[src/rtl/branch_predict.sv]
// Fetch-stage next-PC predictor: bimodal table of 2-bit saturating counters,
// trained from EX, with the prediction carried into ID through a registered sideband.
module branch_predict #(
    parameter int IDX_W = 6
) (
    input  logic        clk,
    input  logic        rst_n,
    input  logic        stall,
    input  logic        flush,
    input  logic [31:0] pc_if,
    input  logic        jal,
    input  logic        jalr,
    input  logic        B_type,
    input  logic [31:0] imme,
    input  logic        upd_valid,
    input  logic [31:0] upd_pc,
    input  logic        upd_taken,
    output logic        pred_taken,
    output logic [31:0] pred_pc,
    output logic        pred_taken_id,
    output logic [31:0] pred_pc_id
);

    localparam int DEPTH = 1 << IDX_W;

    logic [1:0]       bht_q [DEPTH];
    logic [IDX_W-1:0] rd_idx_s;
    logic [IDX_W-1:0] upd_idx_s;
    logic [1:0]       rd_cnt_s;
    logic [1:0]       upd_cnt_d;
    logic [31:0]      pc_seq_s;
    logic [31:0]      pc_tgt_s;
    logic             pred_taken_id_q;
    logic             pred_taken_id_d;
    logic [31:0]      pred_pc_id_q;
    logic [31:0]      pred_pc_id_d;
    logic             unused_upd_s;

    function automatic logic [1:0] sat_step(input logic [1:0] cnt, input logic up);
        logic [1:0] nxt;
        if (up) begin
            nxt = (cnt == 2'b11) ? 2'b11 : cnt + 2'b01;
        end else begin
            nxt = (cnt == 2'b00) ? 2'b00 : cnt - 2'b01;
        end
        return nxt;
    endfunction

    assign rd_idx_s     = pc_if[IDX_W+1:2];
    assign upd_idx_s    = upd_pc[IDX_W+1:2];
    assign rd_cnt_s     = bht_q[rd_idx_s];
    assign upd_cnt_d    = sat_step(bht_q[upd_idx_s], upd_taken);
    assign pc_seq_s     = pc_if + 32'd4;
    assign pc_tgt_s     = pc_if + imme;
    assign unused_upd_s = ^{upd_pc[31:IDX_W+2], upd_pc[1:0]};

    // Zero-latency prediction; jalr is left to EX, priority jal > jalr > B_type
    always_comb begin
        pred_taken = 1'b0;
        pred_pc    = pc_seq_s;
        if (jal) begin
            pred_taken = 1'b1;
            pred_pc    = pc_tgt_s;
        end else if (jalr) begin
            pred_taken = 1'b0;
            pred_pc    = pc_seq_s;
        end else if (B_type && rd_cnt_s[1]) begin
            pred_taken = 1'b1;
            pred_pc    = pc_tgt_s;
        end else begin
            pred_taken = 1'b0;
            pred_pc    = pc_seq_s;
        end
    end

    // Counter table; read above sees the pre-update value (no bypass)
    always_ff @(posedge clk or negedge rst_n) begin
        if (!rst_n) begin
            for (int i = 0; i < DEPTH; i++) begin
                bht_q[i] <= 2'b01;
            end
        end else if (upd_valid) begin
            bht_q[upd_idx_s] <= upd_cnt_d;
        end else begin
            bht_q[upd_idx_s] <= bht_q[upd_idx_s];
        end
    end

    // Sideband next state: flush wins over stall
    always_comb begin
        pred_taken_id_d = pred_taken_id_q;
        pred_pc_id_d    = pred_pc_id_q;
        if (flush) begin
            pred_taken_id_d = 1'b0;
            pred_pc_id_d    = 32'h0000_0000;
        end else if (stall) begin
            pred_taken_id_d = pred_taken_id_q;
            pred_pc_id_d    = pred_pc_id_q;
        end else begin
            pred_taken_id_d = pred_taken;
            pred_pc_id_d    = pred_pc;
        end
    end

    // Sideband registers
    always_ff @(posedge clk or negedge rst_n) begin
        if (!rst_n) begin
            pred_taken_id_q <= 1'b0;
            pred_pc_id_q    <= 32'h0000_0000;
        end else begin
            pred_taken_id_q <= pred_taken_id_d;
            pred_pc_id_q    <= pred_pc_id_d;
        end
    end

    assign pred_taken_id = pred_taken_id_q;
    assign pred_pc_id    = pred_pc_id_q;

endmodule

[config.mk]
export PLATFORM = asap7
export DESIGN_NAME = branch_predict
export DESIGN_NICKNAME = d
export VERILOG_FILES = /design/src/rtl/branch_predict.sv
export SDC_FILE = /design/constraint.sdc
export NUM_CORES = 1
export LEC_CHECK = 0
export ABC_AREA = 1
export BUFFER_PORTS_ARGS = -buffer_cell BUFx2_ASAP7_75t_R
export CORE_MARGIN = 1.2
export CORE_UTILIZATION = 40
export CORNER = WC
export CTS_CLUSTER_SIZE = 24
export DETAILED_ROUTE_END_ITERATION = 8
export PLACE_DENSITY = 0.6
export SYNTH_ARGS = -nofsm -noshare
export SYNTH_HDL_FRONTEND = slang
export SYNTH_SLANG_ARGS = --single-unit
[constraint.sdc]
# times in ps, capacitances in fF
create_clock -name clk -period 781 [get_ports clk]
set_input_delay 78.1 -clock clk [delete_from_list [all_inputs] [get_ports clk]]
set_output_delay 78.1 -clock clk [all_outputs]
set_load 2 [all_outputs]
[asap7_excerpts/config.mk]
# From asap7/config.mk (excerpt)
# The design's config.mk overrides what is set with ?=.
export DONT_USE_CELLS          = *x1p*_ASAP7* *xp*_ASAP7*
export DONT_USE_CELLS          += SDF* ICG*
export IO_PLACER_H             ?= M4
export IO_PLACER_V             ?= M5
export PLACE_DENSITY ?= 0.60
export MIN_ROUTING_LAYER       ?= M2
export MIN_CLK_ROUTING_LAYER   ?= M4
export MAX_ROUTING_LAYER       ?= M7
[asap7_excerpts/tech.lef]
# From asap7/lef/asap7_tech_1x_201209.lef (excerpt)
LAYER M1
  TYPE ROUTING ;
  DIRECTION VERTICAL ;
  PITCH 0.036 ;
  WIDTH 0.018 ;
END M1
LAYER M2
  TYPE ROUTING ;
  DIRECTION HORIZONTAL ;
  WIDTH 0.018 ;
  PITCH 0.045 0.036 ;
END M2
LAYER M3
  TYPE ROUTING ;
  DIRECTION VERTICAL ;
  PITCH 0.036 ;
  WIDTH 0.018 ;
END M3
LAYER M4
  TYPE ROUTING ;
  DIRECTION HORIZONTAL ;
  PITCH 0.048 ;
  WIDTH 0.024 ;
END M4
LAYER M5
  TYPE ROUTING ;
  DIRECTION VERTICAL ;
  PITCH 0.048 ;
  WIDTH 0.024 ;
END M5
LAYER M6
  TYPE ROUTING ;
  DIRECTION HORIZONTAL ;
  PITCH 0.064 ;
  WIDTH 0.032 ;
END M6
LAYER M7
  TYPE ROUTING ;
  DIRECTION VERTICAL ;
  PITCH 0.064 ;
  WIDTH 0.032 ;
  TYPE ROUTING ;
  DIRECTION VERTICAL ;
END M7
# From asap7/lef/asap7sc7p5t_28_R_1x_220121a.lef (excerpt)
SITE asap7sc7p5t
  CLASS CORE ;
  SIZE 0.054 BY 0.270 ;
END asap7sc7p5t
[asap7_excerpts/setRC.tcl]
# From asap7/setRC.tcl (excerpt)
# kohm/um and fF/um, for estimates until the routed wires are extracted.
set_layer_rc -layer M2 -resistance 4.62311E-02 -capacitance 1.84542E-01
set_layer_rc -layer M3 -resistance 3.63251E-02 -capacitance 1.53955E-01
set_layer_rc -layer M4 -resistance 2.03083E-02 -capacitance 1.89434E-01
set_layer_rc -layer M5 -resistance 1.93005E-02 -capacitance 1.71593E-01
set_layer_rc -layer M6 -resistance 1.18619E-02 -capacitance 1.76146E-01
set_layer_rc -layer M7 -resistance 1.25311E-02 -capacitance 1.47030E-01
set_wire_rc -signal -resistance 3.23151E-02 -capacitance 1.73323E-01
set_wire_rc -clock -resistance 5.13971E-02 -capacitance 1.44549E-01
[asap7_excerpts/cells.lib]
/* Parts of the Liberty data used for synthesis and timing (excerpt, values as in the source).
   Cells: for some kinds of gate, the type with the most total area after synthesis of the first
   run. It also covers part of the worst setup path after layout of the first run. Delay tables are
   given for some arcs of that path, cut to the rows and columns near its slews and loads. Where
   several tables fit an arc's edges, the slowest sets its delay; tables that set no delay on this
   path are left out. Further tables are examples, with their first few index points only. Units and
   nominal conditions, the same in each file, are given once. Everything else is left out. */
/* asap7/lib/NLDM/asap7sc7p5t_AO_RVT_SS_nldm_211120.lib.gz */
library (asap7sc7p5t_AO_RVT_SS_nldm_211120) {
  delay_model : table_lookup;
  capacitive_load_unit (1,ff);
  leakage_power_unit : "1pW";
  time_unit : "1ps";
  voltage_unit : "1V";
  nom_temperature : 100;
  nom_voltage : 0.63;
  operating_conditions (PVT_0P63V_100C) {
    process : 1;
    temperature : 100;
    voltage : 0.63;
  }
  lu_table_template (delay_template_7x7_x1) {
    variable_1 : input_net_transition;
    variable_2 : total_output_net_capacitance;
  }
  cell (AO21x1_ASAP7_75t_R) {
    area : 0.08748;
    leakage_power () {
      value : 1595.57;
    }
    pin (Y) {
      direction : output;
      function : "(A1 * A2) + (B)";
      timing () {
        related_pin : "B";
        timing_sense : positive_unate;
        timing_type : combinational;
        when : "(!A1 * A2)";
        cell_fall (delay_template_7x7_x1) {
          index_1 ("20, 40");
          index_2 ("0.72, 1.44");
          values ( \
            "34.9007, 39.5338", \
            "39.6074, 44.2429" \
          );
        }
      }
    }
    pin (A1) {
      direction : input;
      capacitance : 0.514506;
    }
    pin (A2) {
      direction : input;
      capacitance : 0.528252;
    }
    pin (B) {
      direction : input;
      capacitance : 0.529141;
    }
  }
}
/* asap7/lib/NLDM/asap7sc7p5t_INVBUF_RVT_SS_nldm_220122.lib.gz */
library (asap7sc7p5t_INVBUF_RVT_SS_nldm_211120) {
  lu_table_template (delay_template_7x7_x1) {
    variable_1 : input_net_transition;
    variable_2 : total_output_net_capacitance;
  }
  cell (BUFx2_ASAP7_75t_R) {
    area : 0.0729;
    pin (Y) {
      direction : output;
      function : "A";
      timing () {
        related_pin : "A";
        timing_sense : positive_unate;
        timing_type : combinational;
        cell_rise (delay_template_7x7_x1) {
          index_1 ("40, 80");
          index_2 ("2.88, 5.76, 11.52");
          values ( \
            "41.9959, 51.6744, 70.2806", \
            "52.3365, 62.1418, 80.8792" \
          );
        }
      }
    }
    pin (A) {
      direction : input;
      capacitance : 0.5065;
    }
  }
}
/* asap7/lib/NLDM/asap7sc7p5t_OA_RVT_SS_nldm_211120.lib.gz */
library (asap7sc7p5t_OA_RVT_SS_nldm_211120) {
  cell (OAI21x1_ASAP7_75t_R) {
    area : 0.11664;
    leakage_power () {
      value : 1909.21;
    }
    pin (Y) {
      direction : output;
      function : "(!A1 * !A2) + (!B)";
    }
    pin (A1) {
      direction : input;
      capacitance : 1.02824;
    }
    pin (A2) {
      direction : input;
      capacitance : 0.874367;
    }
    pin (B) {
      direction : input;
      capacitance : 1.16756;
    }
  }
}
/* asap7/lib/NLDM/asap7sc7p5t_SEQ_RVT_SS_nldm_220123.lib */
library (asap7sc7p5t_SEQ_RVT_SS_nldm_220123) {
  lu_table_template (delay_template_7x7) {
    variable_1 : input_net_transition;
    variable_2 : total_output_net_capacitance;
  }
  power_lut_template (passive_power_template_7x1) {
    variable_1 : input_transition_time;
  }
  cell (DFFASRHQNx1_ASAP7_75t_R) {
    area : 0.37908;
    leakage_power () {
      value : 4004.39;
    }
    pin (QN) {
      direction : output;
      function : "IQN";
      timing () {
        related_pin : "CLK";
        timing_sense : non_unate;
        timing_type : rising_edge;
        cell_rise (delay_template_7x7) {
          index_1 ("20, 40, 80");
          index_2 ("1.44, 2.88, 5.76");
          values ( \
            "89.1247, 102.605, 124.919", \
            "96.0466, 109.524, 131.846", \
            "106.946, 120.426, 142.748" \
          );
        }
      }
    }
    pin (CLK) {
      direction : input;
      capacitance : 0.433982;
      internal_power () {
        when : "(!D * !RESETN * !SETN * !QN)";
        rise_power (passive_power_template_7x1) {
          index_1 ("5, 10, 20");
          values ( \
            "0.212268, 0.210696, 0.208206" \
          );
        }
      }
    }
    pin (D) {
      direction : input;
      capacitance : 0.527811;
    }
    pin (RESETN) {
      direction : input;
      capacitance : 0.704025;
    }
    pin (SETN) {
      direction : input;
      capacitance : 1.02641;
    }
    ff (IQN,IQNN) {
      clear : "!SETN";
      clocked_on : "CLK";
      next_state : "!D";
      preset : "!RESETN";
    }
  }
}
/* asap7/lib/NLDM/asap7sc7p5t_SIMPLE_RVT_SS_nldm_211120.lib.gz */
library (asap7sc7p5t_SIMPLE_RVT_SS_nldm_211120) {
  lu_table_template (delay_template_7x7_x1) {
    variable_1 : input_net_transition;
    variable_2 : total_output_net_capacitance;
  }
  cell (NAND2x1_ASAP7_75t_R) {
    area : 0.08748;
    leakage_power () {
      value : 1019.9;
    }
    pin (Y) {
      direction : output;
      function : "(!A) + (!B)";
    }
    pin (A) {
      direction : input;
      capacitance : 0.924899;
    }
    pin (B) {
      direction : input;
      capacitance : 0.924444;
    }
  }
  cell (NOR2x1_ASAP7_75t_R) {
    area : 0.08748;
    leakage_power () {
      value : 1352.53;
    }
    pin (Y) {
      direction : output;
      function : "(!A * !B)";
      timing () {
        related_pin : "B";
        timing_sense : negative_unate;
        timing_type : combinational;
        cell_rise (delay_template_7x7_x1) {
          index_1 ("20, 40");
          index_2 ("0.72, 1.44, 2.88");
          values ( \
            "16.5138, 21.2471, 30.6211", \
            "20.4932, 26.8619, 36.9603" \
          );
        }
      }
    }
    pin (A) {
      direction : input;
      capacitance : 0.940205;
    }
    pin (B) {
      direction : input;
      capacitance : 0.955654;
    }
  }
}
Cells and area after synthesis of the first run, for the excerpt's cell types
{ "synth_cell_usage": {"columns": ["cell_type", "count", "area_um2"], "rows": [
  ["DFFASRHQNx1", 161, 61.032],
  ["OAI21x1", 267, 31.143],
  ["NAND2x1", 223, 19.508],
  ["AO21x1", 220, 19.246],
  ["NOR2x1", 186, 16.271],
  ["BUFx2", 89, 6.488],
  ["other types (30)", 785, 72.258],
  ["all cells", 1931, 225.946]
]} }

Slew, load and delay along the final worst setup path of the first run
Loads are pin plus wire capacitance. Wire resistance can move a delay away from a plain table lookup.
{ "layout_launch": {"path_type": "register to output", "launch_clock_arrival_ps": 125.3} }
{ "layout_arcs": {"columns": ["cell_type", "arc", "edge_in_out", "wire_delay_in_ps", "input_slew_ps", "fanout", "load_fF", "arc_delay_ps", "out_arrival_ps"], "rows": [
  ["DFFASRHQNx1", "CLK->QN", "rise->rise", 0.0, 21.3, 3, 2.94, 103.3, 228.6],
  ["NOR2x1", "A->Y", "rise->fall", 0.5, 63.6, 1, 1.08, 31.8, 260.8],
  ["OAI21x1", "A1->Y", "fall->rise", 0.1, 38.5, 1, 0.98, 26.5, 287.3],
  ["AOI21x1", "A2->Y", "rise->fall", 0.1, 31.4, 1, 1.54, 21.0, 308.4],
  ["OAI21x1", "A1->Y", "fall->rise", 0.2, 33.6, 1, 2.88, 37.4, 346.1],
  ["AOI21x1", "A1->Y", "rise->fall", 0.7, 57.2, 1, 1.21, 27.3, 374.1],
  ["OAI21x1", "A1->Y", "fall->rise", 0.2, 29.8, 2, 2.31, 32.7, 406.9],
  ["AOI21x1", "A1->Y", "rise->fall", 0.4, 46.4, 2, 2.30, 31.1, 438.4],
  ["NOR2x1", "B->Y", "fall->rise", 0.3, 36.0, 3, 2.53, 33.2, 471.8],
  ["BUFx2", "A->Y", "rise->rise", 0.3, 46.9, 13, 11.48, 71.4, 543.5],
  ["NOR2x1", "B->Y", "rise->fall", 1.3, 90.8, 2, 1.73, 39.3, 584.1],
  ["AO21x1", "B->Y", "fall->fall", 0.1, 40.0, 1, 1.32, 43.4, 627.7],
  ["BUFx2", "A->Y", "fall->fall", 0.2, 22.5, 1, 2.28, 36.4, 664.3]
]} }
{ "layout_path_end": {"arrival_time_ps": 664.6, "t_required_ps": 702.9, "path_slack_ps": 38.3} }

==> load_flow_metrics.sql, run 1 <==
INSERT INTO impl_metrics (metric_group, metric, value, unit) VALUES
('place', 'dp_hpwl', '4310', 'microns'),
('setup_path', 'cp.arrival', '665', 'ps'),
('setup_path', 'critPathSlowestCell', 'DFFASRHQNx1_ASAP7_75t_R', ''),
('drt', 'dr_total_vias', '17600', ''),
('cells_and_area', 'multi_input_area', '141', 'sq um'),
('setup_path', 'timing.setup.critical_path_class', 'flop to output pin', ''),
('synthesis', 'syn-mean-instance-area', '0.117', 'sq um'),
('power_and_ir_drop', 'power_density', '3210', 'nW/um^2'),
('drt', 'final_antenna_net_count', '0', ''),
('clock_tree', 'ctsHtreeMaxLevel', '4', ''),
('cells_and_area', 'final.fill_count', '2886', ''),
('floorplan', 'num_rows', '87', ''),
('synthesis', 'synth_flop_cell', 'DFFASRHQNx1_ASAP7_75t_R', ''),
('global_routing', 'gr-usage-m2', '0.250', ''),
('cells_and_area', 'instances_no_fill', '2381', ''),
('floorplan', 'io-pin-count', '171', ''),
('cells_and_area', 'regArea', '61.0', 'sq um'),
('clock_tree', 'clockRootBuffer', 'BUFx8_ASAP7_75t_R', ''),
('global_routing', 'global_route_track_usage_on_m3', '0.203', ''),
('setup_path', 'critical_path_peak_fanout', '13', ''),
('global_routing', 'grt_usage', '0.103', ''),
('sta', 'fin_skew', '23.2', 'ps'),
('setup_path', 'setup.worst_path.start', 'bht_q[43]', ''),
('power_and_ir_drop', 'leakage', '2460', 'nW'),
('floorplan', 'fp.dieH', '26.2', 'microns'),
('cells_and_area', 'area_growth_syn_to_layout', '11.2', '%'),
('power_and_ir_drop', 'peak_supply_drop', '1450', 'uV'),
('clock_tree', 'clk_pin_slew_worst_paths', '21', 'ps'),
('sta', 'setup-tns-final', '0', 'ps'),
('drt', 'firstDrtPassIters', '4', ''),
('clock_tree', 'cts_buffers', '17', ''),
('worst_hold_path', 'hold_path_startpoint', 'pc_if[0]', ''),
('global_routing', 'grt_first_pass_wirelength', '8800', 'microns'),
('synthesis', 'sequential_cell_area_fraction_in_the_yosys_report', '0.270', ''),
('drt', 'drc', '0', ''),
('synthesis', 'post_synth_instance_area', '226', 'sq um'),
('setup_path', 'worst_setup_path_start_kind', 'flop', ''),
('synthesis', 'netlist_cell_types', '36', ''),
('drt', 'routed_wl', '5820', 'microns'),
('floorplan', 'die_w', '26.2', 'microns'),
('global_routing', 'gr-total-overflow', '0', ''),
('floorplan', 'core-area', '557', 'sq um'),
('drt', 'drt_first_iter_violations', '340', ''),
('setup_path', 'critical_path_data_required_time', '703', 'ps'),
('sta', 'max_clock_freq', '1350', 'MHz'),
('setup_path', 'critical_path.max_stage_delay', '103', 'ps'),
('sta', 'rsz0062_at_grt', 'no', ''),
('global_routing', 'first_global_vias', '15800', ''),
('cells_and_area', 'n_antenna_cell', '0', ''),
('synthesis', 'ys_seq_elements', '161', ''),
('drt', 'vias_per_cell', '7.40', ''),
('cells_and_area', 'drive_above_1_share', '0.233', ''),
('clock_tree', 'post_cts_setup_bufs', '0', ''),
('global_routing', 'grt_most_used_layer', 'M2', ''),
('place', 'globalplace.congestion', '0.589', ''),
('clock_tree', 'clk_latency', '129', 'ps'),
('job', 'cap_viol_max_count', '0', ''),
('floorplan', 'design.die.area', '685', 'sq um'),
('place', 'numPortBuffers', '144', ''),
('global_routing', 'pin_count_of_the_biggest_net_entering_global_routing', '64', ''),
('sta', 'period_share', '0.951', ''),
('global_routing', 'globalRoutem4Util', '0.0280', ''),
('worst_hold_path', 'class_of_the_tightest_hold_or_removal_check', 'primary input to flop', ''),
('floorplan', 'initial_utilization', '0.406', ''),
('synthesis', 'synth-warning-count', '1', ''),
('drt', 'post_drt_wl_per_cell', '2.45', 'microns'),
('sta', 'worst_pin_slew', '252', 'ps'),
('outcome', 'outcome', 'completed', ''),
('sta', 'timing.max_slew.rel_slack', '0.214', ''),
('sta', 'setup-violations-final', '0', ''),
('sta', 'timing.final.hold_violations', '0', ''),
('cells_and_area', 'num-nets-final', '2300', ''),
('clock_tree', 'cts-root-to-sink-buffers', '2', ''),
('setup_path', 'crit-reg2reg-launch', 'bht_q[1]', ''),
('sta', 'final.min_clock_period', '743', 'ps'),
('synthesis', 'synth_async_sr_flop_share', '1.00', ''),
('synthesis', 'netlist_instances', '1931', ''),
('clock_tree', 'cts_tree', 'built', ''),
('clock_tree', 'clkSinkCount', '161', ''),
('setup_path', 'worstPathCellList', 'NOR2x1 > OAI21x1 > AOI21x1 > OAI21x1 > AOI21x1 > OAI21x1 > AOI21x1 > NOR2x1 > BUFx2 > NOR2x1 > AO21x1 > BUFx2', ''),
('place', 'place.detailed.instances', '2347', ''),
('setup_path', 'end_kind', 'output pin', ''),
('sta', 'final_max_slew_viol_count', '0', '');
-- final timing paths --
path	to	slack, ps	cells after the start
min in group asynchronous	bht_q[75]	15	3
max reg2reg	bht_q[113]	175	12
max	pred_pc[5]	38	12
max in group asynchronous	bht_q[48]	597	3
min reg2reg	bht_q[30]	100	2
min	pred_pc_id[0]	12	3
-- flip-flops by register name, summed over array words and instances, names as in the netlist --
register,count
bht_q,128
pred_pc_id,32
pred_taken_id,1
-- cell type report --
class,instances,area share
well taps,174,0.0202
repair buffers,209,0.0672
clock buffers,17,0.0211
tie cells,161,0.0280
clock inverters,15,0.0131
flip-flops and latches,161,0.243
inverters,259,0.0456
multi-input cells,1385,0.562
-- cells in the final DEF, fill, tap and decap left out, types with 2 or more instances in the layout --
master                    count
INVx1_ASAP7_75t_R           251
OR2x2_ASAP7_75t_R             7
NOR2x1_ASAP7_75t_R          186
INVx3_ASAP7_75t_R             2
BUFx16f_ASAP7_75t_R          16
AND4x1_ASAP7_75t_R           16
CKINVDCx10_ASAP7_75t_R        3
AND3x1_ASAP7_75t_R           23
BUFx5_ASAP7_75t_R             3
XNOR2x2_ASAP7_75t_R          23
BUFx8_ASAP7_75t_R             2
INVx4_ASAP7_75t_R             2
BUFx2_ASAP7_75t_R           176
OR4x1_ASAP7_75t_R            28
DFFASRHQNx1_ASAP7_75t_R     161
INVx2_ASAP7_75t_R             7
OAI22x1_ASAP7_75t_R           3
NAND2x2_ASAP7_75t_R           2
OR3x1_ASAP7_75t_R            38
NOR3x1_ASAP7_75t_R            8
AND2x2_ASAP7_75t_R          120
AOI22x1_ASAP7_75t_R           6
NAND2x1_ASAP7_75t_R         223
BUFx3_ASAP7_75t_R            13
INVx6_ASAP7_75t_R             2
INVx8_ASAP7_75t_R             3
NAND3x1_ASAP7_75t_R           9
XOR2x2_ASAP7_75t_R           56
OAI21x1_ASAP7_75t_R         267
AOI21x1_ASAP7_75t_R          89
AO21x1_ASAP7_75t_R          220
MAJx2_ASAP7_75t_R             7
NOR2x2_ASAP7_75t_R            3
BUFx6f_ASAP7_75t_R           15
CKINVDCx5p33_ASAP7_75t_R      3
OA21x2_ASAP7_75t_R           47
TIEHIx1_ASAP7_75t_R         161
-- cell families after synthesis --
| group | after synthesis | synth area share |
|---|---|---|
| other cells | 1 | 0.000194 |
| xor+xnor | 79 | 0.0561 |
| flops | 161 | 0.270 |
| compound gates | 634 | 0.297 |
| fa+ha+maj | 8 | 0.00497 |
| simple gates | 664 | 0.267 |
| buf+inv | 384 | 0.105 |
-- report_power, final --
group | internal (mW) | switching [mW]
sequential | 0.230 | 0.0388
clock | 0.128 | 0.103
combinational | 0.128 | 0.176
total | 0.487 | 0.318
-- routing by layer --
| layer | vias to the layer above | wire, microns |
|---|---|---|
| M7 | - | 0 |
| M2 | 9839 | 2300 |
| M6 | 0 | 0 |
| M4 | 88 | 593 |
| M3 | 1080 | 2800 |
| M5 | 2 | 131 |
| M1 | 6601 | - |
-- critical path, delay by kind of cell, from the launching register on --
| kind | cells | cell delay, ps |
|---|---|---|
| AOI/OAI and AO/OA | 7 | 219 |
| buffers and inverters | 2 | 108 |
| DFF | 1 | 103 |
| and+or+nand+nor | 3 | 104 |
-- synthesized netlist by cell type, types with 2 or more instances --
cell | number | share of area
NOR3x1_ASAP7_75t_R | 8 | 0.0057
NOR2x1_ASAP7_75t_R | 186 | 0.072
BUFx6f_ASAP7_75t_R | 3 | 0.0019
NOR2x2_ASAP7_75t_R | 3 | 0.0019
AND3x1_ASAP7_75t_R | 23 | 0.0089
AND2x2_ASAP7_75t_R | 120 | 0.046
BUFx12f_ASAP7_75t_R | 13 | 0.015
XOR2x2_ASAP7_75t_R | 56 | 0.040
OAI21x1_ASAP7_75t_R | 267 | 0.14
BUFx4f_ASAP7_75t_R | 3 | 0.0015
AOI22x1_ASAP7_75t_R | 6 | 0.0039
BUFx2_ASAP7_75t_R | 89 | 0.029
INVx1_ASAP7_75t_R | 254 | 0.049
MAJx2_ASAP7_75t_R | 7 | 0.0041
AOI21x1_ASAP7_75t_R | 89 | 0.046
INVx2_ASAP7_75t_R | 4 | 0.0010
NAND2x2_ASAP7_75t_R | 2 | 0.0013
OR2x2_ASAP7_75t_R | 7 | 0.0027
DFFASRHQNx1_ASAP7_75t_R | 161 | 0.27
NAND2x1_ASAP7_75t_R | 223 | 0.086
OR3x1_ASAP7_75t_R | 38 | 0.015
NAND3x1_ASAP7_75t_R | 9 | 0.0064
OAI22x1_ASAP7_75t_R | 3 | 0.0019
XNOR2x2_ASAP7_75t_R | 23 | 0.016
AO21x1_ASAP7_75t_R | 220 | 0.085
OA21x2_ASAP7_75t_R | 47 | 0.021
AND4x1_ASAP7_75t_R | 16 | 0.0072
OR4x1_ASAP7_75t_R | 28 | 0.013
BUFx3_ASAP7_75t_R | 16 | 0.0062
-- what timing repair did --
action / in CTS / in global routing
hold endpoints to repair: 31 / 0
hold buffers: 2 / 0
endpoints found under the setup margin: 0 / 5
-- stage by stage --
step | setup slack, ps | hold slack (ps) | total power, mW | area [sq um] | util
floorplan | 178 | 35.3 | 0.526 | 233 | -
global placement | 51.4 | 97.3 | 0.575 | 242 | 0.435
detailed placement | 52.1 | 96.5 | 0.578 | 242 | 0.435
CTS | 33.5 | 3.39 | 0.810 | 251 | 0.451
global route | 3.77 | 3.69 | 0.837 | 251 | 0.451
finish | 38.3 | 11.6 | 0.807 | 251 | 0.451
No activity file was read; power rests on OpenSTA's default activity.
==> run 2: changes to the inputs <==
--- a/config.mk
+++ b/config.mk
@@ -10,9 +10,11 @@
 export CORE_MARGIN = 1.2
 export CORE_UTILIZATION = 40
 export CORNER = WC
+export CTS_BUF_LIST = BUFx4_ASAP7_75t_R BUFx8_ASAP7_75t_R BUFx16f_ASAP7_75t_R
 export CTS_CLUSTER_SIZE = 24
 export DETAILED_ROUTE_END_ITERATION = 8
 export PLACE_DENSITY = 0.6
+export REMOVE_ABC_BUFFERS = 1
 export SYNTH_ARGS = -nofsm -noshare
 export SYNTH_HDL_FRONTEND = slang
 export SYNTH_SLANG_ARGS = --single-unit
==> load_flow_metrics.sql, run 2 (same netlist as run 1, synthesis figures left out) <==
INSERT INTO impl_metrics (metric_group, metric, value, unit) VALUES
('floorplan', 'design.die.area', '685', 'sq um'),
('drt', 'drt_first_iter_violations', '330', ''),
('place', 'dp_hpwl', '4260', 'microns'),
('sta', 'setup-violations-final', '0', ''),
('cells_and_area', 'drive_above_1_share', '0.234', ''),
('cells_and_area', 'instances_no_fill', '2384', ''),
('floorplan', 'core-area', '557', 'sq um'),
('place', 'globalplace.congestion', '0.607', ''),
('global_routing', 'grt_usage', '0.101', ''),
('cells_and_area', 'registers.top_by_ff_count', 'bht_q', ''),
('outcome', 'outcome', 'completed', ''),
('sta', 'timing.final.hold_violations', '0', ''),
('cells_and_area', 'n_antenna_cell', '0', ''),
('sta', 'timing.max_slew.rel_slack', '0.302', ''),
('setup_path', 'cp.arrival', '666', 'ps'),
('drt', 'firstDrtPassIters', '4', ''),
('place', 'place.detailed.instances', '2348', ''),
('sta', 'max_clock_freq', '1340', 'MHz'),
('clock_tree', 'cts_buffers', '17', ''),
('floorplan', 'io-pin-count', '171', ''),
('floorplan', 'die_w', '26.2', 'microns'),
('floorplan', 'fp.dieH', '26.2', 'microns'),
('floorplan', 'initial_utilization', '0.406', ''),
('drt', 'routed_wl', '5700', 'microns'),
('setup_path', 'timing.setup.critical_path_class', 'flop to output pin', ''),
('global_routing', 'grt_first_pass_wirelength', '8730', 'microns'),
('power_and_ir_drop', 'leakage', '2450', 'nW'),
('sta', 'worst_pin_slew', '223', 'ps'),
('clock_tree', 'ctsHtreeMaxLevel', '4', ''),
('setup_path', 'worstPathCellList', 'NOR2x1 > OAI21x1 > AOI21x1 > OAI21x1 > AOI21x1 > OAI21x1 > AOI21x1 > NOR2x1 > BUFx6f > NOR2x1 > AO21x1 > BUFx2', ''),
('drt', 'dr_total_vias', '17600', ''),
('power_and_ir_drop', 'peak_supply_drop', '1490', 'uV'),
('sta', 'setup-tns-final', '0', 'ps'),
('cells_and_area', 'num-nets-final', '2304', ''),
('setup_path', 'critical_path_peak_fanout', '28', ''),
('clock_tree', 'clkSinkCount', '161', ''),
('job', 'cap_viol_max_count', '0', ''),
('sta', 'hold_slack', '8.50', 'ps'),
('sta', 'rsz0062_at_grt', 'no', ''),
('drt', 'vias_per_cell', '7.37', ''),
('drt', 'post_drt_wl_per_cell', '2.39', 'microns'),
('setup_path', 'end_kind', 'output pin', ''),
('power_and_ir_drop', 'total_power', '801', 'uW'),
('cells_and_area', 'final_cell_mix', 'OAI21x1_ASAP7_75t_R, INVx1_ASAP7_75t_R, NAND2x1_ASAP7_75t_R', ''),
('clock_tree', 'clk_latency', '125', 'ps'),
('cells_and_area', 'area_growth_syn_to_layout', '11.0', '%'),
('cells_and_area', 'layout.cells.most_common', 'OAI21x1_ASAP7_75t_R', ''),
('drt', 'drc', '0', ''),
('global_routing', 'first_global_vias', '15900', ''),
('setup_path', 'worst_setup_path_start_kind', 'flop', ''),
('global_routing', 'gr-total-overflow', '0', ''),
('clock_tree', 'cts_tree', 'built', ''),
('cells_and_area', 'largest_register_ff_count', '128', ''),
('sta', 'fin_skew', '18.3', 'ps'),
('setup_path', 'critical_path.max_stage_delay', '105', 'ps'),
('setup_path', 'critical_path_data_required_time', '703', 'ps'),
('clock_tree', 'clk_pin_slew_worst_paths', '21', 'ps'),
('place', 'numPortBuffers', '144', ''),
('setup_path', 'critPathSlowestCell', 'DFFASRHQNx1_ASAP7_75t_R', ''),
('clock_tree', 'clockRootBuffer', 'BUFx8_ASAP7_75t_R', ''),
('sta', 'period_share', '0.952', ''),
('global_routing', 'pin_count_of_the_biggest_net_entering_global_routing', '67', ''),
('floorplan', 'num_rows', '87', ''),
('power_and_ir_drop', 'power_density', '3190', 'nW/um^2'),
('drt', 'final_antenna_net_count', '0', ''),
('clock_tree', 'cts-root-to-sink-buffers', '2', ''),
('worst_hold_path', 'class_of_the_tightest_hold_or_removal_check', 'primary input to flop', ''),
('sta', 'final.min_clock_period', '744', 'ps'),
('sta', 'final_max_slew_viol_count', '0', '');
==> run 2: changes by cell type in the layout (fill, tap and decap cells not counted), sizes merged <==
cell,previous run,this run
BUF,226,234
INV,267,265
CKINVDC,7,4
==> run 2: path summary, 6_finish.rpt <==
check                           depth (start not counted)  startpoint       endpoint  slack (ps)
worst max-delay path                                   12   bht_q[43]    pred_pc[22]          37
worst min-delay path                                    3    pc_if[0]  pred_pc_id[0]           8
worst max register to register                         12    bht_q[5]      bht_q[59]         202
worst min register to register                          2   bht_q[30]      bht_q[30]         100
max in group asynchronous                               4       rst_n      bht_q[52]         527
min in group asynchronous                               3       rst_n      bht_q[68]          21
==> run 2: layer usage <==
metal,part of all wire,up-vias,wire length [microns],global-route usage
M1,-,6608,-,-
M2,0.39,9827,2230,0.246
M5,0.016,0,92,0.0166
M4,0.10,87,595,0.0236
M7,0,-,0,0
M3,0.49,1045,2780,0.204
M6,0,0,0,0
==> run 2: what timing repair did <==
| action | CTS | global route |
|---|---|---|
| hold buffers | 3 | 0 |
| setup endpoints to repair | 0 | 9 |
| resized for setup | 0 | 1 |
| hold endpoints to repair | 51 | 0 |
| setup buffers | 0 | 2 |
==> run 2: metrics by stage <==
step / setup slack [ps] / util / area [sq um]
after global routing: 8.64 / 0.450 / 251
after global placement: 45.8 / 0.435 / 242
after CTS: 14.8 / 0.450 / 250
final: 37.2 / 0.450 / 251
after detailed placement: 36.9 / 0.435 / 242
after floorplan: -275 / - / 221
==> run 2: critical path, delay by kind of cell (launching register included) <==
kind / cells / cell delay, ps
flip-flops: 1 / 105
AO/OA/AOI/OAI: 7 / 216
buffers and inverters: 2 / 95
AND/OR/NAND/NOR: 3 / 115
==> run 2: power breakdown <==
| group | switching (mW) | internal (mW) |
|---|---|---|
| clock network | 0.0933 | 0.134 |
| logic | 0.174 | 0.128 |
| registers | 0.0378 | 0.231 |
| total | 0.305 | 0.493 |
==> run 2: layout make-up <==
type / instances / area, sq um
clock buffers: 21 / 5.93
clock inverters: 10 / 1.97
fillers: 2946 / 306
inverters: 259 / 11.5
multi-input cells: 1385 / 141
flip-flops and latches: 161 / 61.0
well taps: 174 / 5.07
tie cells: 161 / 7.04
repair buffers: 213 / 17.0
==> run 3: changes to the inputs <==
--- a/config.mk
+++ b/config.mk
@@ -7,14 +7,12 @@
 export LEC_CHECK = 0
 export ABC_AREA = 1
 export BUFFER_PORTS_ARGS = -buffer_cell BUFx2_ASAP7_75t_R
-export CORE_MARGIN = 1.2
 export CORE_UTILIZATION = 40
 export CORNER = WC
 export CTS_BUF_LIST = BUFx4_ASAP7_75t_R BUFx8_ASAP7_75t_R BUFx16f_ASAP7_75t_R
 export CTS_CLUSTER_SIZE = 24
 export DETAILED_ROUTE_END_ITERATION = 8
 export PLACE_DENSITY = 0.6
-export REMOVE_ABC_BUFFERS = 1
 export SYNTH_ARGS = -nofsm -noshare
 export SYNTH_HDL_FRONTEND = slang
 export SYNTH_SLANG_ARGS = --single-unit
==> constraint.sdc (replaced) <==
# times in ps, capacitances in fF
create_clock -name clk -period 820 [get_ports clk]
set_input_delay 82 -clock clk [delete_from_list [all_inputs] [get_ports clk]]
set_output_delay 82 -clock clk [all_outputs]
set_load 2 [all_outputs]
==> load_flow_metrics.sql, run 3 (same netlist as run 1, synthesis figures left out) <==
INSERT INTO impl_metrics (metric_group, metric, value, unit) VALUES
('outcome', 'outcome', 'completed', ''),
('setup_path', 'cp.arrival', '705', 'ps'),
('global_routing', 'pin_count_of_the_biggest_net_entering_global_routing', '56', ''),
('place', 'dp_worst_setup_slack', '44.7', 'ps'),
('sta', 'final.min_clock_period', '787', 'ps'),
('power_and_ir_drop', 'leakage', '2440', 'nW'),
('global_routing', 'gr-total-overflow', '0', ''),
('setup_path', 'end_kind', 'output pin', ''),
('sta', 'timing.final.hold_violations', '0', ''),
('sta', 'setup-tns-final', '0', 'ps'),
('cells_and_area', 'largest_register_ff_count', '128', ''),
('setup_path', 'critical_path_data_required_time', '738', 'ps'),
('cells_and_area', 'num-nets-final', '2304', ''),
('clock_tree', 'cts_tree', 'built', ''),
('global_routing', 'grt_first_pass_wirelength', '8690', 'microns'),
('sta', 'setup-violations-final', '0', ''),
('clock_tree', 'clk_latency', '133', 'ps'),
('drt', 'dr_total_vias', '17600', ''),
('place', 'dp_hpwl', '4250', 'microns'),
('sta', 'final_max_slew_viol_count', '0', ''),
('sta', 'period_share', '0.960', ''),
('floorplan', 'core-area', '557', 'sq um'),
('cells_and_area', 'layout.cells.most_common', 'OAI21x1_ASAP7_75t_R', ''),
('floorplan', 'num_rows', '87', ''),
('floorplan', 'io-pin-count', '171', ''),
('job', 'cap_viol_max_count', '0', ''),
('clock_tree', 'post_cts_resize_count', '0', ''),
('sta', 'fin_skew', '27.2', 'ps'),
('power_and_ir_drop', 'peak_supply_drop', '1210', 'uV'),
('clock_tree', 'post_cts_setup_bufs', '0', ''),
('setup_path', 'worst_setup_path_start_kind', 'primary input', ''),
('floorplan', 'design.die.area', '664', 'sq um'),
('clock_tree', 'clk_pin_slew_worst_paths', '20', 'ps'),
('clock_tree', 'cts_buffers', '17', ''),
('cells_and_area', 'n_antenna_cell', '0', ''),
('drt', 'final_antenna_net_count', '0', ''),
('setup_path', 'rrSetupSlack', '208', 'ps'),
('drt', 'vias_per_cell', '7.38', ''),
('clock_tree', 'cts_hold_buffers', '3', ''),
('place', 'numPortBuffers', '144', ''),
('global_routing', 'first_global_vias', '15800', ''),
('place', 'place.detailed.instances', '2349', ''),
('setup_path', 'setup.worst_path.start', 'pc_if[2]', ''),
('cells_and_area', 'instances_no_fill', '2385', ''),
('setup_path', 'crit-reg2reg-launch', 'bht_q[3]', ''),
('cells_and_area', 'fin_util', '0.450', ''),
('sta', 'rsz0062_at_grt', 'no', ''),
('drt', 'drc', '0', ''),
('clock_tree', 'clkSinkCount', '161', ''),
('floorplan', 'initial_utilization', '0.406', ''),
('power_and_ir_drop', 'power_density', '3030', 'nW/um^2'),
('clock_tree', 'cts-root-to-sink-buffers', '2', ''),
('sta', 'max_clock_freq', '1270', 'MHz'),
('worst_hold_path', 'hold_path_startpoint', 'pc_if[2]', ''),
('global_routing', 'grt_usage', '0.103', ''),
('sta', 'timing.max_slew.rel_slack', '0.298', ''),
('drt', 'post_drt_wl_per_cell', '2.39', 'microns'),
('sta', 'worst_pin_slew', '225', 'ps'),
('place', 'globalplace.congestion', '0.586', ''),
('floorplan', 'fp.dieH', '25.8', 'microns'),
('cells_and_area', 'area_growth_syn_to_layout', '10.9', '%'),
('worst_hold_path', 'class_of_the_tightest_hold_or_removal_check', 'primary input to flop', ''),
('drt', 'firstDrtPassIters', '4', ''),
('drt', 'routed_wl', '5690', 'microns'),
('cells_and_area', 'final.fill_count', '3010', ''),
('setup_path', 'critical_path_peak_fanout', '42', ''),
('cells_and_area', 'final_cell_mix', 'OAI21x1_ASAP7_75t_R, INVx1_ASAP7_75t_R, NAND2x1_ASAP7_75t_R', ''),
('floorplan', 'die_w', '25.8', 'microns'),
('cells_and_area', 'drive_above_1_share', '0.235', ''),
('cells_and_area', 'registers.top_by_ff_count', 'bht_q', ''),
('clock_tree', 'clockRootBuffer', 'BUFx8_ASAP7_75t_R', ''),
('drt', 'drt_first_iter_violations', '297', ''),
('clock_tree', 'ctsHtreeMaxLevel', '4', ''),
('sta', 'final_critical_path_setup_slack', '33.0', 'ps'),
('setup_path', 'timing.setup.critical_path_class', 'primary input to output pin', '');
run 3: changes by cell type in the layout (fill, tap and decap cells not counted):
cell	change
INVx2_ASAP7_75t_R	+1
CKINVDCx5p33_ASAP7_75t_R	+1
BUFx6f_ASAP7_75t_R	-1
BUFx4_ASAP7_75t_R	-1
BUFx5_ASAP7_75t_R	-4
INVx3_ASAP7_75t_R	+2
BUFx8_ASAP7_75t_R	-2
INVx6_ASAP7_75t_R	+1
INVx4_ASAP7_75t_R	-1
BUFx2_ASAP7_75t_R	+5
run 3: path summary, 6_finish.rpt:
| check | endpoint | depth (start not counted) |
|---|---|---|
| worst max-delay path | pred_pc[29] | 14 |
| worst min-delay path | pred_pc_id[2] | 4 |
| max in group asynchronous | bht_q[18] | 4 |
| min in group asynchronous | bht_q[111] | 3 |
| worst max register to register | bht_q[85] | 12 |
| worst min register to register | bht_q[7] | 2 |
run 3: critical path, stage by stage:
cell	delay (ps)
BUFx3_ASAP7_75t_R	36
INVx2_ASAP7_75t_R	104
NOR2x1_ASAP7_75t_R	48
OAI21x1_ASAP7_75t_R	28
AOI21x1_ASAP7_75t_R	22
OAI21x1_ASAP7_75t_R	39
AOI21x1_ASAP7_75t_R	28
OAI21x1_ASAP7_75t_R	33
AOI21x1_ASAP7_75t_R	30
NOR2x1_ASAP7_75t_R	27
BUFx6f_ASAP7_75t_R	61
NOR2x1_ASAP7_75t_R	52
AO21x1_ASAP7_75t_R	45
BUFx2_ASAP7_75t_R	36
run 3: report_power, final:
part	leakage (nW)	internal, mW	switching (mW)
clock	145	0.122	0.0911
combinational	1900	0.122	0.167
sequential	397	0.219	0.0352
total	2440	0.464	0.293
run 3: area by class of cell:
class                           count  area (sq um)  area share
Inverter                          259          11.5      0.0457
Clock buffer                       18          5.48      0.0219
Sequential cell                   161          61.0       0.244
Tap cell                          174          5.07      0.0202
Tie cell                          161          7.04      0.0281
Clock inverter                     14          2.52      0.0101
Multi-Input combinational cell   1385           141       0.564
Timing Repair Buffer              213          16.7      0.0667
run 3: routing by layer:
layer	GRT usage	routed length, microns	up-vias
M7	0	0	-
M6	0	0	0
M5	0.0227	131	0
M4	0.0224	549	88
M3	0.203	2710	1060
M2	0.257	2300	9848
M1	-	-	6609
run 3: through the flow:
stage | area (sq um) | power, mW | hold slack [ps]
5_1_grt | 251 | 0.787 | 8.77
2_1_floorplan | 233 | 0.501 | 39.2
4_1_cts | 251 | 0.762 | 3.49
3_3_place_gp | 242 | 0.545 | 98.9
3_5_place_dp | 242 | 0.548 | 99.2
6_report | 251 | 0.760 | 11.0
